### src/rtl/lcv_mul_acc_pipe.sv
// Two-stage signed multiply-accumulate with valid/ready flow control, a persistent
// stage-2 accumulator, optional output saturation and a sticky accumulator overflow flag.
module lcv_mul_acc_pipe #(
  parameter int IN_WIDTH  = 16,
  parameter int OUT_WIDTH = 33,
  parameter int ACC_WIDTH = 40,
  parameter int SAT_OUT   = 1
) (
  input  logic                 clk,
  input  logic                 rst,
  input  logic                 inp_valid,
  output logic                 inp_ready,
  input  logic [IN_WIDTH-1:0]  inp_a,
  input  logic [IN_WIDTH-1:0]  inp_b,
  input  logic [OUT_WIDTH-1:0] inp_c,
  input  logic [1:0]           inp_op,
  output logic                 outp_valid,
  input  logic                 outp_ready,
  output logic [OUT_WIDTH-1:0] outp_data,
  output logic                 outp_sat,
  output logic                 outp_acc_ovf
);

  if (ACC_WIDTH < 2*IN_WIDTH+1 || ACC_WIDTH < OUT_WIDTH) begin : g_bad_params
    $error("lcv_mul_acc_pipe: ACC_WIDTH too narrow for IN_WIDTH/OUT_WIDTH");
  end

  typedef enum logic [1:0] {OP_MUL = 2'd0, OP_MAC = 2'd1, OP_LOAD = 2'd2, OP_CLR = 2'd3} op_e;

  localparam int PW = 2*IN_WIDTH;
  localparam logic [ACC_WIDTH-1:0]        ONE  = ACC_WIDTH'(1);
  localparam logic signed [ACC_WIDTH-1:0] OMAX = $signed((ONE << (OUT_WIDTH-1)) - ONE);
  localparam logic signed [ACC_WIDTH-1:0] OMIN = ~OMAX;

  // vld_pipe_q[1] is the stage-1 valid, vld_pipe_q[2] drives outp_valid
  logic [2:1]                  vld_pipe_q;
  logic signed [PW-1:0]        s1_prod_q, prod_d;
  logic signed [ACC_WIDTH-1:0] s1_c_q;
  op_e                         s1_op_q;
  logic signed [ACC_WIDTH-1:0] acc_q, acc_d;
  logic                        ovf_q, ovf_d;
  logic [OUT_WIDTH-1:0]        data_q, data_d;
  logic                        sat_q, sat_d;

  logic                        en, accept;
  logic signed [ACC_WIDTH-1:0] p, add_x, sum, r;
  logic                        sum_ovf;

  assign en        = !vld_pipe_q[2] || outp_ready;
  assign inp_ready = en && !rst;
  assign accept    = inp_valid && inp_ready;
  assign prod_d    = PW'($signed(inp_a)) * PW'($signed(inp_b));

  assign outp_valid   = vld_pipe_q[2];
  assign outp_data    = data_q;
  assign outp_sat     = sat_q;
  assign outp_acc_ovf = ovf_q;

  // One shared adder: MAC adds the accumulator, MUL/LOAD add the addend
  always_comb begin
    p       = ACC_WIDTH'(s1_prod_q);
    add_x   = (s1_op_q == OP_MAC) ? acc_q : s1_c_q;
    sum     = add_x + p;
    sum_ovf = (add_x[ACC_WIDTH-1] == p[ACC_WIDTH-1]) && (sum[ACC_WIDTH-1] != p[ACC_WIDTH-1]);
    r       = sum;
    acc_d   = acc_q;
    ovf_d   = ovf_q;
    unique case (s1_op_q)
      OP_MUL: ;
      OP_MAC, OP_LOAD: begin
        acc_d = sum;
        ovf_d = ovf_q || sum_ovf;
      end
      OP_CLR: begin
        r     = '0;
        acc_d = '0;
        ovf_d = 1'b0;
      end
      default: ;
    endcase
  end

  always_comb begin
    data_d = r[OUT_WIDTH-1:0];
    sat_d  = 1'b0;
    if (SAT_OUT != 0) begin
      if (r > OMAX) begin
        data_d = OMAX[OUT_WIDTH-1:0];
        sat_d  = 1'b1;
      end else if (r < OMIN) begin
        data_d = OMIN[OUT_WIDTH-1:0];
        sat_d  = 1'b1;
      end
    end
  end

  // Global stall: everything advances only on en; reset overrides the hold
  always_ff @(posedge clk) begin
    if (rst) begin
      vld_pipe_q <= '0;
      s1_prod_q  <= '0;
      s1_c_q     <= '0;
      s1_op_q    <= OP_MUL;
      acc_q      <= '0;
      ovf_q      <= 1'b0;
      data_q     <= '0;
      sat_q      <= 1'b0;
    end else if (en) begin
      vld_pipe_q <= {vld_pipe_q[1], accept};
      s1_prod_q  <= prod_d;
      s1_c_q     <= ACC_WIDTH'($signed(inp_c));
      s1_op_q    <= op_e'(inp_op);
      if (vld_pipe_q[1]) begin
        acc_q  <= acc_d;
        ovf_q  <= ovf_d;
        data_q <= data_d;
        sat_q  <= sat_d;
      end
    end
  end

endmodule

### config.mk
export PLATFORM = asap7
export DESIGN_NAME = lcv_mul_acc_pipe
export DESIGN_NICKNAME = d
export VERILOG_FILES = /design/src/rtl/lcv_mul_acc_pipe.sv
export SDC_FILE = /design/constraint.sdc
export NUM_CORES = 1
export LEC_CHECK = 0
export BUFFER_PORTS_ARGS = -buffer_cell BUFx4_ASAP7_75t_R
export CAP_MARGIN = 30
export CORE_MARGIN = 1
export CORE_UTILIZATION = 35
export CORNER = TC
export CTS_CLUSTER_DIAMETER = 10
export CTS_CLUSTER_SIZE = 40
export DETAILED_ROUTE_END_ITERATION = 8
export GPL_TIMING_DRIVEN = 0
export SLEW_MARGIN = 20
export SYNTH_ARGS = -nofsm -noshare
export SYNTH_HDL_FRONTEND = slang
export SYNTH_SLANG_ARGS = --single-unit
### constraint.sdc
# times in ps, capacitances in fF
create_clock -name clk -period 1020 [get_ports clk]
set_input_delay 102 -clock clk [delete_from_list [all_inputs] [get_ports clk]]
set_output_delay 102 -clock clk [all_outputs]
set_load 2 [all_outputs]
==> run metrics, run 1 <==
status=finished clean; CTS tree=built; FF-to-FF setup slack=244 ps; Top Ports=between 100 and 150; DR vias/cell=roughly 7.1; kind of critical path=in2reg; Num CTS Buffers=17; fin crit share=0.971; Area contributors post-synth=FAx1, DFFHQNx1, AND2x2; Slew Limit Fails=0; share of layout cells above drive strength 1=0.439; synth warn=1; sequential share of power=0.085; Die Ht=about 30 um; WHS=roughly 59 ps; Site Rows=103; highest routed metal layer=M5; Placement Cell Area=293 um^2; clock share of power=0.076; clock tree buffer depth=2; Mapped Cells=about 2300; Starting Density=0.353; Peak VDD IR=approximately 6300 uV; crit-path leading delay family=adder cells; most common cell after layout, fill and taps aside=INVx1; CP max stage delay=about 56 ps; commonest cells after routing, fill and taps aside=INVx1, AND2x2, FAx1, NAND2x1, DFFHQNx1; largest family of logic cells by synthesized area=simple AND/OR/NAND/NOR gates; Nets=about 2800; Tightest Hold Check Type=in2reg; number of fill cells=roughly 3700; post-route cell area=just over 300 um^2; Max Cap Viol=0; Final Power=about 3.2 mW; vias in the first global route=18800; clk root buf=BUFx8; Yosys reg bits=about 140; M3 wire length=~3500 um; Simple-Gate Fraction of Synth Area=0.259; Final Skew=~7 ps; worst endpoint data arrival time=between 1000 and 1500 ps; detailed-placement wirelength estimate=just under 6000 um; ant diodes=0; TritonRoute pass-1 iters=4; clock slew at reported path FFs=13 ps; adder-cell share of the synthesized area=0.203; Congestion Overflow GR=0; relative max-transition margin=0.538; Buf/Inv on CP=6; fmax=just over 1000 MHz; Crit. End Element=register; H-Tree Depth=4; Final setup viols=0; Internal=between 1.5 and 2 mW; Post-Syn Nets=about 2700; CTS Sinks=around 140; most used flip-flop cell after synthesis=DFFHQNx1; xor-xnor portion of the synthesized cell area=0.108; Worst-Margin Slew=about 150 ps; routed len/inst=between 2 and 2.5 um; Synth-to-Final Area Change=11.9%; Worst-Skew Late Latency=approximately 80 ps; NetSw=~1.4 mW; non-filler instance count after layout=2778; GRT Overall Usage=0.0919; port bufs=between 80 and 90; share of flip-flops with an asynchronous set or reset=0; M4 wire length=between 500 and 600 um; residual DRC count=0; dpl cells=2691; drt initial violations=520; Sw Ratio=0.419; detailed-route via count=between 15000 and 20000; CP Max Fanout=10; P_leak=between 200 and 250 nW; area leader, netlist=FAx1; routability cong.=0.605; post-synthesis average cell area=0.117 um^2; M2 Wirelength=2540 um; nature of the critical path startpoint=input pin; Post-Syn Area=around 270 um^2; Final min period=~990 ps; Detail Route Antenna Nets=0; Synth top area share=0.176; CP dominant cell by count=MAJx2; pin count of the biggest net entering global routing=17; DIE WIDTH=roughly 30 um; Final Hold Fails=0; die area=roughly 900 um^2; core area=roughly 780 um^2; Slowest-stage cell, CP=FAx1; required time worst endpoint=1078 ps; first-pass GRT wire length=~10000 um; PD cells=10600 nW/um^2; Compound-Gate Fraction of Synth Area=0.171; register area share after synthesis=0.153; Comb pwr share=0.839; setup tns final=0 ps; final WL=6760 um; Cell variety after synth=44
==> what timing repair did <==
| item | CTS | global route |
|---|---|---|
| endpoints found under the hold margin | 0 | 0 |
| pin swaps | 29 | 43 |
| hold buffers | 0 | 0 |
| setup buffers | 39 | 24 |
| gates resized for setup | 12 | 12 |
| setup endpoints to repair | 3 | 2 |
==> layer usage <==
layer  vias to the layer above  track usage
M7                           -            0
M1                        7250            -
M3                        1048        0.200
M4                          86       0.0154
M5                           0       0.0159
M6                           0            0
M2                       11400        0.212
==> cells in the mapped netlist (2+ instances only) <==
| cell type | count |
|---|---|
| FAx1 | 236 |
| MAJx2 | 56 |
| INVx1 | 423 |
| OA31x2 | 4 |
| BUFx4f | 3 |
| AND3x1 | 76 |
| AOI211x1 | 3 |
| AND4x1 | 12 |
| BUFx2 | 122 |
| AO31x2 | 2 |
| AOI21x1 | 27 |
| NAND2x1 | 180 |
| AO21x1 | 55 |
| OA21x2 | 113 |
| NOR2x1 | 87 |
| BUFx6f | 3 |
| OR4x1 | 25 |
| XNOR2x2 | 110 |
| AOI221x1 | 29 |
| OR3x1 | 49 |
| OA22x2 | 6 |
| OR2x2 | 54 |
| AO22x1 | 2 |
| NAND3x1 | 5 |
| XOR2x2 | 75 |
| OA211x2 | 103 |
| OAI22x1 | 7 |
| OAI21x1 | 19 |
| NOR3x1 | 23 |
| AO221x1 | 8 |
| DFFHQNx1 | 144 |
| OA222x2 | 2 |
| AO211x2 | 4 |
| BUFx3 | 5 |
| AO32x1 | 4 |
| AND2x2 | 263 |
==> kinds of logic (layout without fill, tap and decap cells) <==
| kind of cell | after synthesis | count (layout) |
|---|---|---|
| buffers and inverters | 558 | 731 |
| DFF | 144 | 144 |
| AOI/OAI and AO/OA | 389 | 389 |
| xor gates and xnor gates | 185 | 185 |
| and+or+nand+nor | 779 | 779 |
| adders and majority gates | 292 | 292 |
==> worst paths after layout <==
kind / endpoint / start / depth (start not counted)
worst max register to register: outp_data[24] / s1_op_q[0] / 22
worst max-delay path: s1_prod_q[31] / inp_a[6] / 32
worst min register to register: vld_pipe_q[2] / vld_pipe_q[1] / 1
worst min-delay path: s1_prod_q[12] / outp_ready / 3
==> through the flow <==
step	setup WS, ps	utilization
2_1_floorplan	-74.7	-
3_3_place_gp	-209	0.377
3_5_place_dp	-221	0.377
4_1_cts	1.80	0.393
5_1_grt	-0.509	0.394
6_report	29.7	0.394
==> registers in the layout, indices dropped and copies added, names as in the netlist <==
signal	flops
outp_sat	1
s1_c_q	33
s1_op_q	2
outp_data	33
s1_prod_q	32
outp_acc_ovf	1
acc_q	40
vld_pipe_q	2
==> cell type report <==
class                      instances  area [um^2]  share of cell area
multi-input combinational       1645          204               0.664
sequential                       144         42.0               0.137
inverter                         425         18.6              0.0609
timing repair buffer             149         14.6              0.0477
buffer                           125         11.2              0.0367
tap                              258         7.52              0.0246
clock buffer                      24         7.49              0.0245
clock inverter                     8         1.27             0.00414
==> power by group through the flow <==
stage / Sequential [mW] / Combinational (mW) / Clock [mW]
2_1_floorplan: 0.271 / 2.25 / 0
3_3_place_gp: 0.278 / 2.52 / 0
3_5_place_dp: 0.278 / 2.54 / 0
4_1_cts: 0.274 / 2.68 / 0.248
5_1_grt: 0.276 / 2.84 / 0.253
6_report: 0.274 / 2.71 / 0.247
==> tightest hold or removal path, stage by stage <==
cell,delay (ps)
BUFx4,21
OR3x1,17
AOI21x1,10
Power figures use the tool's default switching activity.
==> run 2: changes to the inputs <==
Settings changed: REMOVE_ABC_BUFFERS from default to 1.
==> run metrics, run 2 (synthesis results as in run 1) <==
nature of the critical path startpoint=input pin (unchanged); Detail Route Antenna Nets=0 (unchanged); Buf/Inv on CP=6 (unchanged); setup tns final=0 ps (unchanged); final WL=6040 um (was 6760 um); core area=776 um^2 (unchanged); drt initial violations=477 (was 520); Final Util=0.383 (was 0.394); Num CTS Buffers=17 (unchanged); routed len/inst=2.27 um (was 2.43 um); Slew Limit Fails=0 (unchanged); vias in the first global route=18100 (was 18800); dpl cells=2597 (was 2691); routability cong.=0.579 (was 0.605); port bufs=107 (was 86); ant diodes=0 (unchanged); DR vias/cell=7.20 (was 7.14); M2 Use GR=0.203 (was 0.212); CTS tree=built (unchanged); Worst-Margin Slew=230 ps (was 148 ps); share of layout cells above drive strength 1=0.414 (was 0.439); M3 usage=0.168 (was 0.200); Max Cap Viol=0 (unchanged); M4 Track Usage GR=0.0144 (was 0.0154); final setup margin=27.1 ps (was 29.7 ps); Starting Density=0.353 (unchanged); relative max-transition margin=0.281 (was 0.538); non-filler instance count after layout=2661 (was 2778); Final setup viols=0 (unchanged); commonest cells after routing, fill and taps aside=INVx1, AND2x2, FAx1, NAND2x1, DFFHQNx1 (unchanged); GRT busiest layer=M2 (unchanged); Largest register FFs=40 (unchanged); clock slew at reported path FFs=14 ps (was 13 ps); Synth-to-Final Area Change=8.77% (was 11.9%); detailed-route via count=19100 (was 19800); kind of critical path=in2reg (unchanged); CP Max Fanout=23 (was 10); Top Ports=108 (unchanged); clk root buf=BUFx8 (unchanged); CP dominant cell by count=MAJx2 (unchanged); FF-to-FF setup slack=56 ps (was 244 ps); pin count of the biggest net entering global routing=49 (was 17); residual DRC count=0 (unchanged); Slowest-stage cell, CP=FAx1 (unchanged); Setup WS pre-CTS=-259 ps (was -221 ps); Peak VDD IR=5810 uV (was 6290 uV); fin crit share=0.973 (was 0.971); CTS Sinks=144 (unchanged); Die Ht=30.0 um (unchanged); H-Tree Depth=4 (unchanged); Site Rows=103 (unchanged); most common cell after layout, fill and taps aside=INVx1 (unchanged); Final Skew=9.02 ps (was 7.00 ps); Most flops, register=acc_q (unchanged); worst endpoint data arrival time=1051 ps (was 1048 ps); fmax=1010 MHz (about the same); Crit. End Element=register (unchanged); Congestion Overflow GR=0 (unchanged); Nets=2697 (was 2814); required time worst endpoint=1078 ps (about the same); GRT Overall Usage=0.0818 (was 0.0919); die area=898 um^2 (unchanged); DIE WIDTH=30.0 um (unchanged); status=finished clean (unchanged); Tightest Hold Check Type=in2reg (unchanged); Final Hold Fails=0 (unchanged); crit-path leading delay family=adder cells (unchanged); Final Power=3.05 mW (was 3.23 mW); Final min period=993 ps (was 990 ps); first-pass GRT wire length=9550 um (was 10400 um); PD cells=10200 nW/um^2 (was 10600 nW/um^2); clock tree buffer depth=2 (unchanged); detailed-placement wirelength estimate=4660 um (was 5770 um); P_leak=235 nW (was 244 nW); TritonRoute pass-1 iters=4 (unchanged); CP max stage delay=52 ps (was 56 ps); Worst-Skew Late Latency=82 ps (was 80 ps)
==> run 2: changes by cell type in the layout (fill, tap and decap cells not counted), moves of 3 or more <==
cell,delta
BUFx3,-38
AND2x4,-4
BUFx16f,+3
BUFx2,-100
AND2x2,+4
BUFx12f,-9
BUFx6f,+10
BUFx4,+18
BUFx4f,-6
==> run 2: cell type report <==
cell class,count,area [um^2]
fill,3736,479
multi-input combinational,1645,203
sequential,144,42.0
inverter,425,18.7
timing repair buffer,157,17.4
tap,258,7.52
clock buffer,22,7.17
clock inverter,10,1.57
==> run 2: path summary, 6_finish.rpt <==
check                                   start       endpoint  cells after the start
worst max-delay path                 inp_b[1]  s1_prod_q[31]                     34
worst max register to register     s1_op_q[0]   outp_data[6]                     23
worst min-delay path                 inp_c[7]      s1_c_q[7]                      2
worst min register to register  outp_data[31]  outp_data[31]                      1
==> run 2: worst register-to-register path: cells and delay by family, from the launching register on <==
| family | cells | stage delay (ps) |
|---|---|---|
| XOR/XNOR | 1 | 33 |
| buffers and inverters | 5 | 187 |
| flip-flops | 1 | 119 |
| AO/OA/AOI/OAI | 9 | 291 |
| adder cells (fa/ha/maj) | 3 | 110 |
| AND/OR/NAND/NOR | 5 | 199 |
==> run 2: timing repair <==
item | CTS | global route
pin swaps | 15 | 26
hold buffers | 0 | 0
setup buffers | 15 | 17
resized for setup | 11 | 11
setup endpoints to repair | 5 | 2
==> run 2: through the flow <==
step / hold slack (ps) / instance area [um^2]
2_1_floorplan: 57.8 / 264
3_3_place_gp: 61.3 / 282
3_5_place_dp: 61.0 / 285
4_1_cts: 57.3 / 296
5_1_grt: 57.5 / 298
6_report: 59.8 / 298
==> run 2: routing by layer <==
| metal | wire [um] | share of wire |
|---|---|---|
| M5 | 84 | 0.014 |
| M2 | 2440 | 0.40 |
| M4 | 526 | 0.087 |
| M6 | 1 | 0.00017 |
| M7 | 0 | 0 |
| M3 | 2990 | 0.49 |
==> run 2: power breakdown <==
group	switching (mW)	internal, mW
clock	0.0884	0.159
sequential	0.0372	0.241
combinational	1.13	1.39
total	1.25	1.79
